The PDK used here is ASAP7 with modified .lib files: the timing, capacitance and power values were changed, while the .lef, .gds and wire RC files are unchanged. All results below are for the modified .lib, and differ from what the original PDK gives.

**src/rtl/serial_pkg.sv**
```systemverilog
// Shared definitions for the serial pattern transmitter and the sequence detectors it feeds.
// PARITY_EN (when defined) adds an even-parity bit to every frame.
package serial_pkg;

  typedef enum logic [1:0] {
    ST_IDLE = 2'd0,
    ST_SEND = 2'd1,
    ST_GAP  = 2'd2
  } tx_state_e;

`ifdef PARITY_EN
  localparam bit PARITY_ON = 1'b1;
`else
  localparam bit PARITY_ON = 1'b0;
`endif

  // Number of bits on the line per frame, including the optional parity bit.
  function automatic int frame_len(input int width);
    return width + (PARITY_ON ? 1 : 0);
  endfunction

endpackage

```
**src/rtl/tx_shift_reg.sv**
```systemverilog
// Load/shift register for one serial frame, tapped at the MSB.
// With PARITY_EN defined the even-parity bit is appended below the data LSB.
module tx_shift_reg #(
  parameter int WIDTH = 8
) (
  input  logic             clk,
  input  logic             reset,
  input  logic             load,
  input  logic             shift,
  input  logic [WIDTH-1:0] data_in,
  output logic             next_msb
);
  import serial_pkg::*;

  localparam int L = frame_len(WIDTH);

  logic [L-1:0] sreg_q;
  logic [L-1:0] sreg_d;
  logic [L-1:0] frame;

  always_comb begin
`ifdef PARITY_EN
    frame = {data_in, ^data_in};
`else
    frame = data_in;
`endif
    sreg_d = sreg_q;
    if (load) begin
      sreg_d = frame;
    end else if (shift) begin
      sreg_d = {sreg_q[L-2:0], 1'b0};
    end
  end

  // The top registers the bit that will be on the line next cycle, so expose the next MSB.
  assign next_msb = sreg_d[L-1];

  always_ff @(posedge clk) begin
    if (reset) begin
      sreg_q <= '0;
    end else begin
      sreg_q <= sreg_d;
    end
  end

endmodule

```
**src/rtl/serial_pattern_tx.sv**
```systemverilog
// Serial pattern transmitter: accepts a word on valid/ready, sends it MSB-first, then idles GAP_CYCLES.
// PARITY_EN (when defined) appends an even-parity bit, lengthening each frame by one.
//
// Handshake: ready is high only in IDLE and not in reset; a word is accepted on a rising
// edge where valid && ready. valid while ready is low is ignored and nothing is queued.
module serial_pattern_tx #(
  parameter int   WIDTH      = 8,
  parameter int   GAP_CYCLES = 1,
  parameter logic IDLE_LEVEL = 1'b0
) (
  input  logic             clk,
  input  logic             reset,
  input  logic [WIDTH-1:0] data_in,
  input  logic             valid,
  output logic             ready,
  output logic             out,
  output logic             busy,
  output logic             done,
  output logic [1:0]       state_dbg
);
  import serial_pkg::*;

  localparam int CW = $clog2(frame_len(WIDTH) + 1);
  localparam int GW = (GAP_CYCLES > 1) ? $clog2(GAP_CYCLES) : 1;
  localparam logic [CW-1:0] CNT_LOAD = CW'(frame_len(WIDTH) - 1);
  localparam logic [GW-1:0] GAP_LOAD = (GAP_CYCLES > 0) ? GW'(GAP_CYCLES - 1) : '0;

  tx_state_e     state_q, state_d;
  logic [CW-1:0] cnt_q, cnt_d;
  logic [GW-1:0] gap_q, gap_d;
  logic          out_q, out_d;
  logic          accept;
  logic          load;
  logic          shift;
  logic          next_msb;

  tx_shift_reg #(
    .WIDTH(WIDTH)
  ) u_shift (
    .clk     (clk),
    .reset   (reset),
    .load    (load),
    .shift   (shift),
    .data_in (data_in),
    .next_msb(next_msb)
  );

  always_comb begin
    state_d = state_q;
    cnt_d   = cnt_q;
    gap_d   = gap_q;
    load    = 1'b0;
    shift   = 1'b0;
    ready   = (state_q == ST_IDLE) && !reset;
    accept  = valid && ready;

    case (state_q)
      ST_IDLE: begin
        if (accept) begin
          state_d = ST_SEND;
          cnt_d   = CNT_LOAD;
          load    = 1'b1;
        end
      end
      ST_SEND: begin
        // Counter reaching zero means the last frame bit is on the line now.
        if (cnt_q == '0) begin
          if (GAP_CYCLES > 0) begin
            state_d = ST_GAP;
            gap_d   = GAP_LOAD;
          end else begin
            state_d = ST_IDLE;
          end
        end else begin
          cnt_d = cnt_q - CW'(1);
          shift = 1'b1;
        end
      end
      ST_GAP: begin
        if (gap_q == '0) begin
          state_d = ST_IDLE;
        end else begin
          gap_d = gap_q - GW'(1);
        end
      end
      default: begin
        state_d = ST_IDLE;
      end
    endcase

    out_d = (state_d == ST_SEND) ? next_msb : IDLE_LEVEL;
  end

  always_ff @(posedge clk) begin
    if (reset) begin
      state_q <= ST_IDLE;
      cnt_q   <= '0;
      gap_q   <= '0;
      out_q   <= IDLE_LEVEL;
    end else begin
      state_q <= state_d;
      cnt_q   <= cnt_d;
      gap_q   <= gap_d;
      out_q   <= out_d;
    end
  end

  assign out       = out_q;
  assign busy      = (state_q != ST_IDLE);
  assign done      = (state_q == ST_SEND) && (cnt_q == '0);
  assign state_dbg = state_q;

endmodule

```
**config.mk**
```make
export PLATFORM = asap7
export DESIGN_NAME = serial_pattern_tx
export DESIGN_NICKNAME = d
export VERILOG_FILES = /design/src/rtl/serial_pkg.sv /design/src/rtl/tx_shift_reg.sv /design/src/rtl/serial_pattern_tx.sv
export SDC_FILE = /design/constraint.sdc
export NUM_CORES = 1
export LEC_CHECK = 0
export BC_NLDM_LIB_FILES = /design/modified/asap7sc7p5t_AO_RVT_FF_nldm_211120.lib /design/modified/asap7sc7p5t_INVBUF_RVT_FF_nldm_220122.lib /design/modified/asap7sc7p5t_OA_RVT_FF_nldm_211120.lib /design/modified/asap7sc7p5t_SIMPLE_RVT_FF_nldm_211120.lib /design/modified/asap7sc7p5t_SEQ_RVT_FF_nldm_220123.lib
export BUFFER_PORTS_ARGS = -buffer_cell BUFx2_ASAP7_75t_R
export CELL_PAD_IN_SITES_DETAIL_PLACEMENT = 0
export CELL_PAD_IN_SITES_GLOBAL_PLACEMENT = 2
export CORE_MARGIN = 1
export CORE_UTILIZATION = 34
export CORNER = BC
export DETAILED_ROUTE_END_ITERATION = 10
export PLACE_DENSITY = 0.9
export REMOVE_ABC_BUFFERS = 1
export SYNTH_ARGS = -nofsm -noshare
export SYNTH_HDL_FRONTEND = slang
export SYNTH_SLANG_ARGS = --single-unit
```
**constraint.sdc**
```tcl
# times in ps, capacitances in fF
create_clock -name clk -period 150 [get_ports clk]
set_input_delay 7.5 -clock clk [delete_from_list [all_inputs] [get_ports clk]]
set_output_delay 7.5 -clock clk [all_outputs]
set_load 0.5 [all_outputs]
```
**asap7_excerpts/config.mk**
```make
# From asap7/config.mk (excerpt)
# The design's config.mk overrides what is set with ?=.
export DONT_USE_CELLS          = *x1p*_ASAP7* *xp*_ASAP7*
export DONT_USE_CELLS          += SDF* ICG*
export IO_PLACER_H             ?= M4
export IO_PLACER_V             ?= M5
export PLACE_DENSITY ?= 0.60
export MIN_ROUTING_LAYER       ?= M2
export MIN_CLK_ROUTING_LAYER   ?= M4
export MAX_ROUTING_LAYER       ?= M7
```
**asap7_excerpts/tech.lef**
```lef
# From asap7/lef/asap7_tech_1x_201209.lef (excerpt)
LAYER M1
  TYPE ROUTING ;
  DIRECTION VERTICAL ;
  PITCH 0.036 ;
  WIDTH 0.018 ;
END M1
LAYER M2
  TYPE ROUTING ;
  DIRECTION HORIZONTAL ;
  WIDTH 0.018 ;
  PITCH 0.045 0.036 ;
END M2
LAYER M3
  TYPE ROUTING ;
  DIRECTION VERTICAL ;
  PITCH 0.036 ;
  WIDTH 0.018 ;
END M3
LAYER M4
  TYPE ROUTING ;
  DIRECTION HORIZONTAL ;
  PITCH 0.048 ;
  WIDTH 0.024 ;
END M4
LAYER M5
  TYPE ROUTING ;
  DIRECTION VERTICAL ;
  PITCH 0.048 ;
  WIDTH 0.024 ;
END M5
LAYER M6
  TYPE ROUTING ;
  DIRECTION HORIZONTAL ;
  PITCH 0.064 ;
  WIDTH 0.032 ;
END M6
LAYER M7
  TYPE ROUTING ;
  DIRECTION VERTICAL ;
  PITCH 0.064 ;
  WIDTH 0.032 ;
  TYPE ROUTING ;
  DIRECTION VERTICAL ;
END M7
# From asap7/lef/asap7sc7p5t_28_R_1x_220121a.lef (excerpt)
SITE asap7sc7p5t
  CLASS CORE ;
  SIZE 0.054 BY 0.270 ;
END asap7sc7p5t
```
**asap7_excerpts/setRC.tcl**
```tcl
# From asap7/setRC.tcl (excerpt)
# kohm/um and fF/um, for estimates until the routed wires are extracted.
set_layer_rc -layer M2 -resistance 4.62311E-02 -capacitance 1.84542E-01
set_layer_rc -layer M3 -resistance 3.63251E-02 -capacitance 1.53955E-01
set_layer_rc -layer M4 -resistance 2.03083E-02 -capacitance 1.89434E-01
set_layer_rc -layer M5 -resistance 1.93005E-02 -capacitance 1.71593E-01
set_layer_rc -layer M6 -resistance 1.18619E-02 -capacitance 1.76146E-01
set_layer_rc -layer M7 -resistance 1.25311E-02 -capacitance 1.47030E-01
set_wire_rc -signal -resistance 3.23151E-02 -capacitance 1.73323E-01
set_wire_rc -clock -resistance 5.13971E-02 -capacitance 1.44549E-01
```
**asap7_excerpts/modified/cells.lib**
```liberty
/* Modified .lib (not the original ASAP7 values) */
/* Excerpt of the modified library that the flow read. Cells: for some kinds of gate, the type with
   the most total area after synthesis (run 1). It also covers part of the worst setup path after
   layout (run 1). Some of that path's arcs have their delay table, with only the index points near
   the path's slews and loads. Where several tables fit an arc's edges, the slowest sets its delay;
   tables that set no delay on this path are left out. The other tables are samples, cut to their
   first index points. All files have the units and conditions of the first. Everything else is left
   out. */
/* /design/modified/asap7sc7p5t_AO_RVT_FF_nldm_211120.lib (modified) */
library (asap7sc7p5t_AO_RVT_FF_nldm_211120) {
  delay_model : table_lookup;
  capacitive_load_unit (1,ff);
  leakage_power_unit : "1pW";
  time_unit : "1ps";
  voltage_unit : "1V";
  input_threshold_pct_fall : 50;
  input_threshold_pct_rise : 50;
  nom_voltage : 0.77;
  output_threshold_pct_fall : 50;
  output_threshold_pct_rise : 50;
  slew_lower_threshold_pct_fall : 10;
  slew_lower_threshold_pct_rise : 10;
  slew_upper_threshold_pct_fall : 90;
  slew_upper_threshold_pct_rise : 90;
  lu_table_template (delay_template_7x7_x1) {
    variable_1 : input_net_transition;
    variable_2 : total_output_net_capacitance;
  }
  cell (AO221x1_ASAP7_75t_R) {
    area : 0.1458;
    leakage_power () {
      value : 86.1739;
    }
    pin (Y) {
      direction : output;
      function : "(A1 * A2) + (B1 * B2) + (C)";
      timing () {
        related_pin : "C";
        timing_sense : positive_unate;
        timing_type : combinational;
        when : "(A1 * !A2 * !B1 * !B2)";
        cell_rise (delay_template_7x7_x1) {
          index_1 ("5, 10");
          index_2 ("0.72, 1.44, 2.88");
          values ( \
            "8.76246, 10.2187, 12.8339", \
            "9.82261, 11.2763, 13.891" \
          );
        }
      }
    }
    pin (A1) {
      direction : input;
      capacitance : 0.440494;
      rise_capacitance : 0.434179;
      fall_capacitance : 0.440494;
    }
    pin (A2) {
      direction : input;
      capacitance : 0.411778;
      rise_capacitance : 0.409389;
      fall_capacitance : 0.411778;
    }
    pin (B1) {
      direction : input;
      capacitance : 0.479165;
      rise_capacitance : 0.479154;
      fall_capacitance : 0.479165;
    }
    pin (B2) {
      direction : input;
      capacitance : 0.451572;
      rise_capacitance : 0.451572;
      fall_capacitance : 0.447309;
    }
    pin (C) {
      direction : input;
      capacitance : 0.448906;
      rise_capacitance : 0.442418;
      fall_capacitance : 0.448906;
    }
  }
}
/* /design/modified/asap7sc7p5t_INVBUF_RVT_FF_nldm_220122.lib (modified) */
library (asap7sc7p5t_INVBUF_RVT_FF_nldm_211120) {
  lu_table_template (delay_template_7x7_x1) {
    variable_1 : input_net_transition;
    variable_2 : total_output_net_capacitance;
  }
  cell (BUFx2_ASAP7_75t_R) {
    area : 0.0729;
    leakage_power () {
      value : 132.207;
    }
    pin (Y) {
      direction : output;
      function : "A";
      timing () {
        related_pin : "A";
        timing_sense : positive_unate;
        timing_type : combinational;
        cell_rise (delay_template_7x7_x1) {
          index_1 ("5, 10");
          index_2 ("1.44, 2.88");
          values ( \
            "7.44314, 8.78456", \
            "8.3375, 9.6755" \
          );
        }
      }
    }
    pin (A) {
      direction : input;
      capacitance : 0.421241;
      rise_capacitance : 0.421241;
      fall_capacitance : 0.420995;
    }
  }
  cell (INVx1_ASAP7_75t_R) {
    area : 0.04374;
    leakage_power () {
      value : 54.4691;
    }
    pin (Y) {
      direction : output;
      function : "!A";
      timing () {
        related_pin : "A";
        timing_sense : negative_unate;
        timing_type : combinational;
        cell_rise (delay_template_7x7_x1) {
          index_1 ("5, 10");
          index_2 ("0.72, 1.44");
          values ( \
            "3.14032, 4.33438", \
            "4.03397, 5.35117" \
          );
        }
      }
    }
    pin (A) {
      direction : input;
      capacitance : 0.540136;
      rise_capacitance : 0.540106;
      fall_capacitance : 0.540136;
    }
  }
}
/* /design/modified/asap7sc7p5t_OA_RVT_FF_nldm_211120.lib (modified) */
library (asap7sc7p5t_OA_RVT_FF_nldm_211120) {
  lu_table_template (delay_template_7x7_x1) {
    variable_1 : input_net_transition;
    variable_2 : total_output_net_capacitance;
  }
  cell (OA211x2_ASAP7_75t_R) {
    area : 0.11664;
    leakage_power () {
      value : 83.5012;
    }
    pin (Y) {
      direction : output;
      function : "(A1 * B * C) + (A2 * B * C)";
      timing () {
        related_pin : "A1";
        timing_sense : positive_unate;
        timing_type : combinational;
        cell_rise (delay_template_7x7_x1) {
          index_1 ("5, 10");
          index_2 ("1.44, 2.88");
          values ( \
            "12.3898, 14.2358", \
            "13.2984, 15.0832" \
          );
        }
      }
    }
    pin (A1) {
      direction : input;
      capacitance : 0.514108;
      rise_capacitance : 0.509807;
      fall_capacitance : 0.514108;
    }
    pin (A2) {
      direction : input;
      capacitance : 0.541898;
      rise_capacitance : 0.541564;
      fall_capacitance : 0.541898;
    }
    pin (B) {
      direction : input;
      capacitance : 0.415166;
      rise_capacitance : 0.415166;
      fall_capacitance : 0.408776;
    }
    pin (C) {
      direction : input;
      capacitance : 0.424898;
      rise_capacitance : 0.424898;
      fall_capacitance : 0.417185;
    }
  }
}
/* /design/modified/asap7sc7p5t_SIMPLE_RVT_FF_nldm_211120.lib (modified) */
library (asap7sc7p5t_SIMPLE_RVT_FF_nldm_250407) {
  lu_table_template (delay_template_7x7) {
    variable_1 : input_net_transition;
    variable_2 : total_output_net_capacitance;
  }
  power_lut_template (power_template_7x7) {
    variable_1 : input_transition_time;
    variable_2 : total_output_net_capacitance;
  }
  cell (AND3x1_ASAP7_75t_R) {
    area : 0.08748;
    cell_leakage_power : 61.903;
    leakage_power () {
      value : 61.903;
    }
    pin (Y) {
      direction : output;
      function : "(A * B * C)";
    }
    pin (A) {
      direction : input;
      capacitance : 0.542257;
      rise_capacitance : 0.54151;
      fall_capacitance : 0.542257;
    }
    pin (B) {
      direction : input;
      capacitance : 0.508331;
      rise_capacitance : 0.508331;
      fall_capacitance : 0.499059;
    }
    pin (C) {
      direction : input;
      capacitance : 0.535696;
      rise_capacitance : 0.535696;
      fall_capacitance : 0.525787;
    }
  }
  cell (AND4x1_ASAP7_75t_R) {
    area : 0.10206;
    pin (Y) {
      direction : output;
      function : "(A * B * C * D)";
      timing () {
        related_pin : "D";
        timing_sense : positive_unate;
        timing_type : combinational;
        cell_rise (delay_template_7x7) {
          index_1 ("20, 40, 80, 160");
          index_2 ("0.72, 1.44");
          values ( \
            "22.2506, 25.0192", \
            "23.6292, 26.4664", \
            "25.6793, 28.5745", \
            "28.7236, 31.7826" \
          );
        }
      }
    }
    pin (A) {
      direction : input;
      capacitance : 0.5458;
      rise_capacitance : 0.544802;
      fall_capacitance : 0.5458;
    }
    pin (B) {
      direction : input;
      capacitance : 0.509503;
      rise_capacitance : 0.509503;
      fall_capacitance : 0.500752;
    }
    pin (C) {
      direction : input;
      capacitance : 0.508052;
      rise_capacitance : 0.508052;
      fall_capacitance : 0.498525;
    }
    pin (D) {
      direction : input;
      capacitance : 0.522946;
      rise_capacitance : 0.522946;
      fall_capacitance : 0.512814;
    }
  }
  cell (AND4x2_ASAP7_75t_R) {
    area : 0.11664;
    pin (Y) {
      direction : output;
      function : "(A * B * C * D)";
      timing () {
        related_pin : "C";
        timing_sense : positive_unate;
        timing_type : combinational;
        cell_rise (delay_template_7x7) {
          index_1 ("20, 40, 80");
          index_2 ("1.44, 2.88, 5.76");
          values ( \
            "27.0838, 30.222, 35.3299", \
            "29.5506, 32.754, 37.914", \
            "33.5236, 36.7733, 41.9759" \
          );
        }
      }
    }
    pin (A) {
      direction : input;
      capacitance : 0.545184;
      rise_capacitance : 0.544287;
      fall_capacitance : 0.545184;
    }
    pin (B) {
      direction : input;
      capacitance : 0.509323;
      rise_capacitance : 0.509323;
      fall_capacitance : 0.500254;
    }
    pin (C) {
      direction : input;
      capacitance : 0.507435;
      rise_capacitance : 0.507435;
      fall_capacitance : 0.498072;
    }
    pin (D) {
      direction : input;
      capacitance : 0.522151;
      rise_capacitance : 0.522151;
      fall_capacitance : 0.512003;
    }
  }
  cell (NAND3x1_ASAP7_75t_R) {
    area : 0.16038;
    cell_leakage_power : 138.637;
    leakage_power () {
      value : 138.637;
    }
    pin (Y) {
      direction : output;
      function : "(!A) + (!B) + (!C)";
      timing () {
        related_pin : "A";
        timing_sense : negative_unate;
        timing_type : combinational;
        cell_rise (delay_template_7x7) {
          index_1 ("5, 10, 20");
          index_2 ("0.72, 1.44, 2.88");
          values ( \
            "6.63054, 8.63667, 12.4308", \
            "8.11796, 10.0759, 13.873", \
            "10.4085, 12.8962, 16.9346" \
          );
        }
      }
      internal_power () {
        related_pin : "C";
        rise_power (power_template_7x7) {
          index_1 ("5, 10, 20");
          index_2 ("0.72, 1.44, 2.88");
          values ( \
            "2.32153, 2.326, 2.32858", \
            "2.28465, 2.28881, 2.29895", \
            "2.25779, 2.2618, 2.26946" \
          );
        }
      }
    }
    pin (A) {
      direction : input;
      capacitance : 1.29282;
      rise_capacitance : 1.28881;
      fall_capacitance : 1.29282;
    }
    pin (B) {
      direction : input;
      capacitance : 1.25758;
      rise_capacitance : 1.25758;
      fall_capacitance : 1.21674;
    }
    pin (C) {
      direction : input;
      capacitance : 1.2134;
      rise_capacitance : 1.2134;
      fall_capacitance : 1.16818;
    }
  }
  cell (NOR3x2_ASAP7_75t_R) {
    area : 0.2916;
    cell_leakage_power : 81.4576;
    leakage_power () {
      value : 81.4576;
    }
    pin (Y) {
      direction : output;
      function : "(!A * !B * !C)";
      timing () {
        related_pin : "A";
        timing_sense : negative_unate;
        timing_type : combinational;
        cell_rise (delay_template_7x7) {
          index_1 ("5, 10");
          index_2 ("1.44, 2.88");
          values ( \
            "6.15787, 8.01987", \
            "7.38946, 9.25998" \
          );
        }
      }
    }
    pin (A) {
      direction : input;
      capacitance : 2.58142;
      rise_capacitance : 2.58142;
      fall_capacitance : 2.57206;
    }
    pin (B) {
      direction : input;
      capacitance : 2.52354;
      rise_capacitance : 2.4353;
      fall_capacitance : 2.52354;
    }
    pin (C) {
      direction : input;
      capacitance : 2.34237;
      rise_capacitance : 2.24718;
      fall_capacitance : 2.34237;
    }
  }
  cell (OR3x1_ASAP7_75t_R) {
    area : 0.08748;
    pin (Y) {
      direction : output;
      function : "(A) + (B) + (C)";
      timing () {
        related_pin : "C";
        timing_sense : positive_unate;
        timing_type : combinational;
        cell_rise (delay_template_7x7) {
          index_1 ("10, 20");
          index_2 ("5.76, 11.52");
          values ( \
            "20.3664, 32.1747", \
            "22.2392, 34.0471" \
          );
        }
      }
    }
    pin (A) {
      direction : input;
      capacitance : 0.483734;
      rise_capacitance : 0.483734;
      fall_capacitance : 0.482826;
    }
    pin (B) {
      direction : input;
      capacitance : 0.453758;
      rise_capacitance : 0.44508;
      fall_capacitance : 0.453758;
    }
    pin (C) {
      direction : input;
      capacitance : 0.478238;
      rise_capacitance : 0.468541;
      fall_capacitance : 0.478238;
    }
  }
  cell (OR4x1_ASAP7_75t_R) {
    area : 0.10206;
    cell_leakage_power : 71.7046;
    leakage_power () {
      value : 71.7046;
    }
    pin (Y) {
      direction : output;
      function : "(A) + (B) + (C) + (D)";
      internal_power () {
        related_pin : "D";
        rise_power (power_template_7x7) {
          index_1 ("5, 10, 20");
          index_2 ("0.72, 1.44");
          values ( \
            "0.384114, 0.396621", \
            "0.380787, 0.3935", \
            "0.376537, 0.38544" \
          );
        }
      }
    }
    pin (A) {
      direction : input;
      capacitance : 0.486128;
      rise_capacitance : 0.486128;
      fall_capacitance : 0.484981;
    }
    pin (B) {
      direction : input;
      capacitance : 0.454097;
      rise_capacitance : 0.445587;
      fall_capacitance : 0.454097;
    }
    pin (C) {
      direction : input;
      capacitance : 0.453127;
      rise_capacitance : 0.443753;
      fall_capacitance : 0.453127;
    }
    pin (D) {
      direction : input;
      capacitance : 0.466528;
      rise_capacitance : 0.456336;
      fall_capacitance : 0.466528;
    }
  }
}
/* /design/modified/asap7sc7p5t_SEQ_RVT_FF_nldm_220123.lib (modified) */
library (asap7sc7p5t_SEQ_RVT_FF_nldm_220123) {
  lu_table_template (delay_template_7x7) {
    variable_1 : input_net_transition;
    variable_2 : total_output_net_capacitance;
  }
  power_lut_template (passive_power_template_7x1) {
    variable_1 : input_transition_time;
  }
  cell (DFFHQNx1_ASAP7_75t_R) {
    area : 0.2916;
    leakage_power () {
      value : 251.666;
    }
    pin (QN) {
      direction : output;
      function : "IQN";
      timing () {
        related_pin : "CLK";
        timing_sense : non_unate;
        timing_type : rising_edge;
        cell_rise (delay_template_7x7) {
          index_1 ("5, 10, 20, 40");
          index_2 ("2.88, 5.76");
          values ( \
            "36.5783, 44.4186", \
            "37.9021, 45.76", \
            "40.1368, 47.9784", \
            "43.3274, 51.168" \
          );
        }
      }
    }
    pin (CLK) {
      direction : input;
      capacitance : 0.438488;
      rise_capacitance : 0.434657;
      fall_capacitance : 0.438488;
      internal_power () {
        when : "(!D * !QN)";
        fall_power (passive_power_template_7x1) {
          index_1 ("5, 10");
          values ( \
            "1.05111, 1.04263" \
          );
        }
      }
    }
    pin (D) {
      direction : input;
      capacitance : 0.521934;
      rise_capacitance : 0.521934;
      fall_capacitance : 0.520175;
    }
    ff (IQN,IQNN) {
      clocked_on : "CLK";
      next_state : "!D";
    }
  }
}
```
# results with the modified .lib
Cells and area after synthesis (run 1), for the excerpt's cell types --
Cells by type:
- DFFHQNx1 | count 14, total area 4.082 µm²
- OR4x1 | count 10, total area 1.021 µm²
- NAND3x1 | count 4, total area 0.642 µm²
- AND3x1 | count 5, total area 0.437 µm²
- INVx1 | count 9, total area 0.394 µm²
- AND4x1 | count 3, total area 0.306 µm²
- AO221x1 | count 2, total area 0.292 µm²
- NOR3x2 | count 1, total area 0.292 µm²
- OR3x1 | count 3, total area 0.262 µm²
- OA211x2 | count 2, total area 0.233 µm²
- BUFx2 | count 3, total area 0.219 µm²
- AND4x2 | count 1, total area 0.117 µm²
- types not in the excerpt (14) | count 25, total area 2.464 µm²
- total | count 82, total area 10.760 µm²

Slew, load and delay along the final worst setup path (run 1) --
Loads are pin plus wire capacitance. Wire resistance can move a delay away from a plain table lookup.
Start of the path: path type register to register, launch clock arrival 16.8 ps
Arc by arc:
- DFFHQNx1 | arc CLK -> QN, edge in and out rise -> rise, input wire delay 0.0 ps, input slew 10.4 ps, fanout 5, load 2.94 fF, cell delay 38.1 ps, output arrival 54.9 ps
- AND4x2 | arc C -> Y, edge in and out rise -> rise, input wire delay 0.1 ps, input slew 22.8 ps, fanout 2, load 2.87 fF, cell delay 30.5 ps, output arrival 85.5 ps
- OR3x1 | arc C -> Y, edge in and out rise -> rise, input wire delay 0.2 ps, input slew 15.9 ps, fanout 11, load 7.92 fF, cell delay 25.2 ps, output arrival 110.9 ps
- AND4x1 | arc D -> Y, edge in and out rise -> rise, input wire delay 1.4 ps, input slew 40.6 ps, fanout 1, load 0.52 fF, cell delay 22.9 ps, output arrival 135.2 ps
- AO221x1 | arc C -> Y, edge in and out rise -> rise, input wire delay 0.0 ps, input slew 9.0 ps, fanout 1, load 0.57 fF, cell delay 9.3 ps, output arrival 144.5 ps
End of the path: arrival 144.5 ps, data required time 160.6 ps, slack 16.1 ps

# results with the modified .lib
==> flow_summary.toml, run 1 <==
[sta]
fmax_mhz = 7470
relSlewSlack_pct = 87.3
whs_ps = 4.14
rsz0062_at_grt = "no"
final.setup.worst_slack_ps = 16.1
post-route-period-util_pct = 89.3
finClkSkew_ps = 0.788
finalSetupViolations = 0
tightest_slew_ps = 40.7
finalSetupTns_ps = 0
hold_viol = 0
finalCriticalPeriod_ps = 134
drv_slew = 0

[drt]
drtAntennaViolNets = 0
route.m4.wl_um = 16
wl_m2_um = 87
viasPerCell = 5.35
drc = 0
vias = 786
first_iter_violations = 18
wl_um = 197
drt-pass1-iter-count = 3
dr_wl_m3_um = 87
detail_route.wl_per_cell_um = 1.34

[cts]
clock-sinks = 14
cts_buffers = 3
cts_tree = "built"
cts_root_buffer = "BUFx2"
cts.clk_slew.worst_paths_ps = 10
cts_setup_buffers = 0
htreeDepth = 1
insertion_delay_ps = 17
clockBufferDepth = 2

[grt]
grtUsageTotal_pct = 4.56
grt_pass1_vias = 789
grt_pass1_wl_um = 347
grt_max_degree = 17
globalRouteOverflowTotal = 0

[synth]
yosysSeqAreaShare_pct = 37.9
synth_ff_type = "DFFHQNx1"
yosysMostFrequentCell = "DFFHQNx1"
syn_area_um2 = 10.8
synthArstFlopShare_pct = 0
yosys_warnings = 1
yosysUniqueCellTypes = 26
synth_top_cells_by_area = "DFFHQNx1 (38%), OR4x1 (9.5%), NAND3x1 (6.0%)"
yosysTopAreaCellShare_pct = 37.9
syn_avg_cell_area_um2 = 0.131
synthCells = 82
ys_seq_elements = 14
synth_commonest_cells = "DFFHQNx1 (14), OR4x1 (10), INVx1 (9)"
yosysTopAreaCell = "DFFHQNx1"

[cells_and_area]
n_antenna_cell = 0
post-route-util_pct = 45.9
final_nets = 119
fillers = 175
drive_gt1_share_pct = 41.1
syn_to_final_growth_pct = 28.2
stdcell_area_um2 = 13.8

[setup_path]
crit_slowest_cell = "DFFHQNx1"
reg2reg_slack_ps = 16
cp_data_required_time_ps = 161
cp_max_fo = 11
max_stage_delay_ps = 38
critPathArrivalTime_ps = 145
timing_worst_setup_path_type = "reg -> reg"
worstSetupEndpointType = "register"
timing.critical_path.cells = "AND4x2 > OR3x1 > AND4x1 > AO221x1"
crit_buf_inv = 0
startpoint_type = "register"
cp_top_family = "simple AND/OR/NAND/NOR gates"

[pwr]
leakagePower_nw = 10.6
vdd.ir_drop.worst_v = 0.0130
p_sw_mw = 0.0874
p_comb_share_pct = 22.1
clkPwrFrac_pct = 27.2
switching_share_pct = 18.8
p_int_mw = 0.377
power_frac_seq_pct = 50.7
pwr_density_cell_mw_per_mm2 = 33600

[floorplanning]
coreArea_um2 = 30.0
die_height_um = 7.63
initial_utilization_pct = 35.8
rows = 20
fp.dieArea_um2 = 58.1
die_x_um = 7.63
io_pins = 17

[placement]
dpl_cell_area_um2 = 12.9
place_ws_ps = 13.5
dp_hpwl_um = 147
numPortBuffers = 16
gp_congestion = 0.479

[worst_hold_path]
hold_class = "in -> reg"

[status]
status = "completed"

[flow_run]
cap_violations = 0
==> layout make-up <==
class                   instances  area [um^2]  share of cell area [%]
multi-input cells              51         5.63                    40.8
flip-flops and latches         14         4.08                    29.6
repair buffers                 27         2.07                    15.0
well taps                      40         1.17                    8.46
inverters                      11        0.510                    3.70
clock buffers                   4        0.335                    2.43
==> power by group through the flow <==
stage	clock [mW]	combinational (mW)	sequential, mW
finish	0.126	0.103	0.235
global route	0.132	0.107	0.236
CTS	0.127	0.103	0.235
detailed placement	0	0.0957	0.241
global placement	0	0.0953	0.241
floorplan	0	0.0612	0.242
==> flip-flops by register name, summed over array words and instances (netlist names) <==
register        cells
u_shift.sreg_q      7
out                 1
state_dbg           2
cnt_q               4
==> logic make-up after synthesis <==
group           synth area share (%)
simple gates                    39.7
buf+inv                         9.76
flops                           37.9
compound gates                  12.6
==> per-stage QoR <==
step           total power, mW  cells
6_report                 0.464    147
5_1_grt                  0.474    147
4_1_cts                  0.465    147
3_5_place_dp             0.337    135
3_3_place_gp             0.336    135
2_1_floorplan            0.303     76
==> cells in the final DEF, fill, tap and decap left out, types with 3 or more instances in the layout <==
cell and instances:
AND3x1 5, DFFHQNx1 14, AND4x1 3, NAND2x1 5
INVx1 9, AND2x2 4, NAND3x1 4, BUFx2 27
OR4x1 10, OR3x1 3
==> per-layer routing <==
metal,vias to the layer above,global-route usage [%],share of wire (%)
M1,337,-,-
M2,407,10.1,44
M3,36,8.25,44
M4,6,2.90,8.1
M5,0,1.30,3.0
M6,0,0,0
M7,-,0,0
==> worst paths after layout <==
| path | startpoint | endpoint | cells past startpoint |
|---|---|---|---|
| max | cnt_q[1] | u_shift.sreg_q[2] | 4 |
| min | data_in[2] | u_shift.sreg_q[2] | 3 |
| max reg2reg | cnt_q[1] | u_shift.sreg_q[2] | 4 |
| min reg2reg | cnt_q[0] | cnt_q[0] | 2 |
==> timing repair <==
| item | 4_1_cts | 5_1_grt |
|---|---|---|
| resized for setup | 0 | 0 |
| hold buffers | 8 | 0 |
| endpoints found under the hold margin | 7 | 0 |
==> tightest hold or removal path, delay by kind of cell <==
family                 cells  cell delay, ps
buffers and inverters      2              12
AOI/OAI and AO/OA          1              11
Power figures use the tool's default switching activity.
==> run 2: changes to the inputs <==
BUFFER_PORTS_ARGS = unset   (was -buffer_cell BUFx2_ASAP7_75t_R)
CORE_UTILIZATION = 38   (was 34)
DONT_BUFFER_PORTS = 1   (was unset)
PLACE_DENSITY = 0.75   (was 0.9)
# results with the modified .lib
==> run 2 against run 1 <==
Register-to-register slack about the same. Global-route usage increased by 0.65 points. Largest cell class unchanged. Cell area decreased by 4.3%. Clock-buffer cell count unchanged.
==> flow_summary.toml, run 2 (synthesis results as in run 1) <==
[drt]
drc = 0
vias = 774
detail_route.wl_per_cell_um = 1.45
dr_wl_m3_um = 89
route.m4.wl_um = 19
wl_m2_um = 79
viasPerCell = 5.61
drtAntennaViolNets = 0
drt-pass1-iter-count = 4
wl_um = 200
first_iter_violations = 13

[floorplanning]
fp.dieArea_um2 = 53.6
rows = 19
coreArea_um2 = 27.1
die_height_um = 7.32
io_pins = 17
die_x_um = 7.32
initial_utilization_pct = 39.6

[sta]
finClkSkew_ps = 1.20
rsz0062_at_grt = "no"
drv_slew = 0
finalCriticalPeriod_ps = 135
finalSetupViolations = 0
post-route-period-util_pct = 90.0
hold_viol = 0
tightest_slew_ps = 34.5
finalSetupTns_ps = 0
final.setup.worst_slack_ps = 15.0
fmax_mhz = 7410
relSlewSlack_pct = 89.2
whs_ps = 1.35

[setup_path]
startpoint_type = "register"
crit_end = "u_shift.sreg_q[2]"
timing_worst_setup_path_type = "reg -> reg"
cp_max_fo = 10
worstSetupEndpointType = "register"
crit_start = "cnt_q[1]"
cp_data_required_time_ps = 161
reg2reg_slack_ps = 15
critPathArrivalTime_ps = 146
reg2reg_from = "cnt_q[1]"
r2r_cells = 5
r2r_end = "u_shift.sreg_q[2]"

[grt]
grtUsageTotal_pct = 5.21
globalRouteOverflowTotal = 0
grt_pass1_wl_um = 339
grt_pass1_vias = 793
grt_max_degree = 18

[cts]
cts_root_buffer = "BUFx2"
cts_setup_buffers = 0
cts-resized-gates = 0
cts_buffers = 3
insertion_delay_ps = 17
cts.clk_slew.worst_paths_ps = 11
htreeDepth = 1
cts_tree = "built"
clock-sinks = 14
ctsHoldBuffers = 15
clockBufferDepth = 2

[placement]
dp.cells = 119
numPortBuffers = 0
dpl_cell_area_um2 = 11.8
gp_congestion = 0.460
place_ws_ps = 17.5
dp_hpwl_um = 141

[cells_and_area]
final_cell_mix = "BUFx2 (18), DFFHQNx1 (14), OR4x1 (10)"
final_nets = 112
final_cell_count_no_fill = 138
drive_gt1_share_pct = 37.0
final_common_cell = "BUFx2"
n_antenna_cell = 0
syn_to_final_growth_pct = 22.6
top_register = "u_shift.sreg_q"
largest_register_ff_count = 7
stdcell_area_um2 = 13.2
post-route-util_pct = 48.6
fillers = 142

[worst_hold_path]
hold_class = "in -> reg"

[pwr]
vdd.ir_drop.worst_v = 0.0122
p_total_mw = 0.455
pwr_density_cell_mw_per_mm2 = 34500
leakagePower_nw = 10.4

[status]
status = "completed"

[flow_run]
cap_violations = 0
## run 2: routing by layer
| layer | part of all wire [%] | global-route usage (%) |
|---|---|---|
| M2 | 40 | 10.7 |
| M5 | 6.0 | 2.88 |
| M7 | 0 | 0 |
| M3 | 45 | 9.62 |
| M6 | 0 | 0 |
| M4 | 9.5 | 2.58 |
## run 2: worst min-delay path by stage
stage	from	end	slack, ps	depth (start not counted)
finish	reset	state_dbg[0]	1	2
global route	data_in[0]	u_shift.sreg_q[0]	1	2
CTS	reset	state_dbg[0]	0.8	2
detailed placement	reset	out	4	1
global placement	reset	out	4	1
floorplan	reset	out	2	1
## run 2: area by class of cell
cell class	count	area [um^2]	area share (%)
repair buffers	20	1.53	11.6
inverters	11	0.510	3.87
flip-flops and latches	14	4.08	30.9
clock buffers	4	0.335	2.54
well taps	38	1.11	8.40
multi-input cells	51	5.63	42.7
## run 2: where the power goes
part	total, mW	internal [mW]	switching, mW	leakage [nW]
registers	0.234	0.228	0.00606	3.80
clock network	0.125	0.0831	0.0416	0.331
logic	0.0962	0.0592	0.0370	6.30
total	0.455	0.371	0.0847	10.4
## run 2: worst max-delay path, cell delays in order (launching register included)
cell and delay, ps:
DFFHQNx1 37, AND4x2 30, OR3x1 23, AND4x1 23
AO221x1 9, BUFx2 7
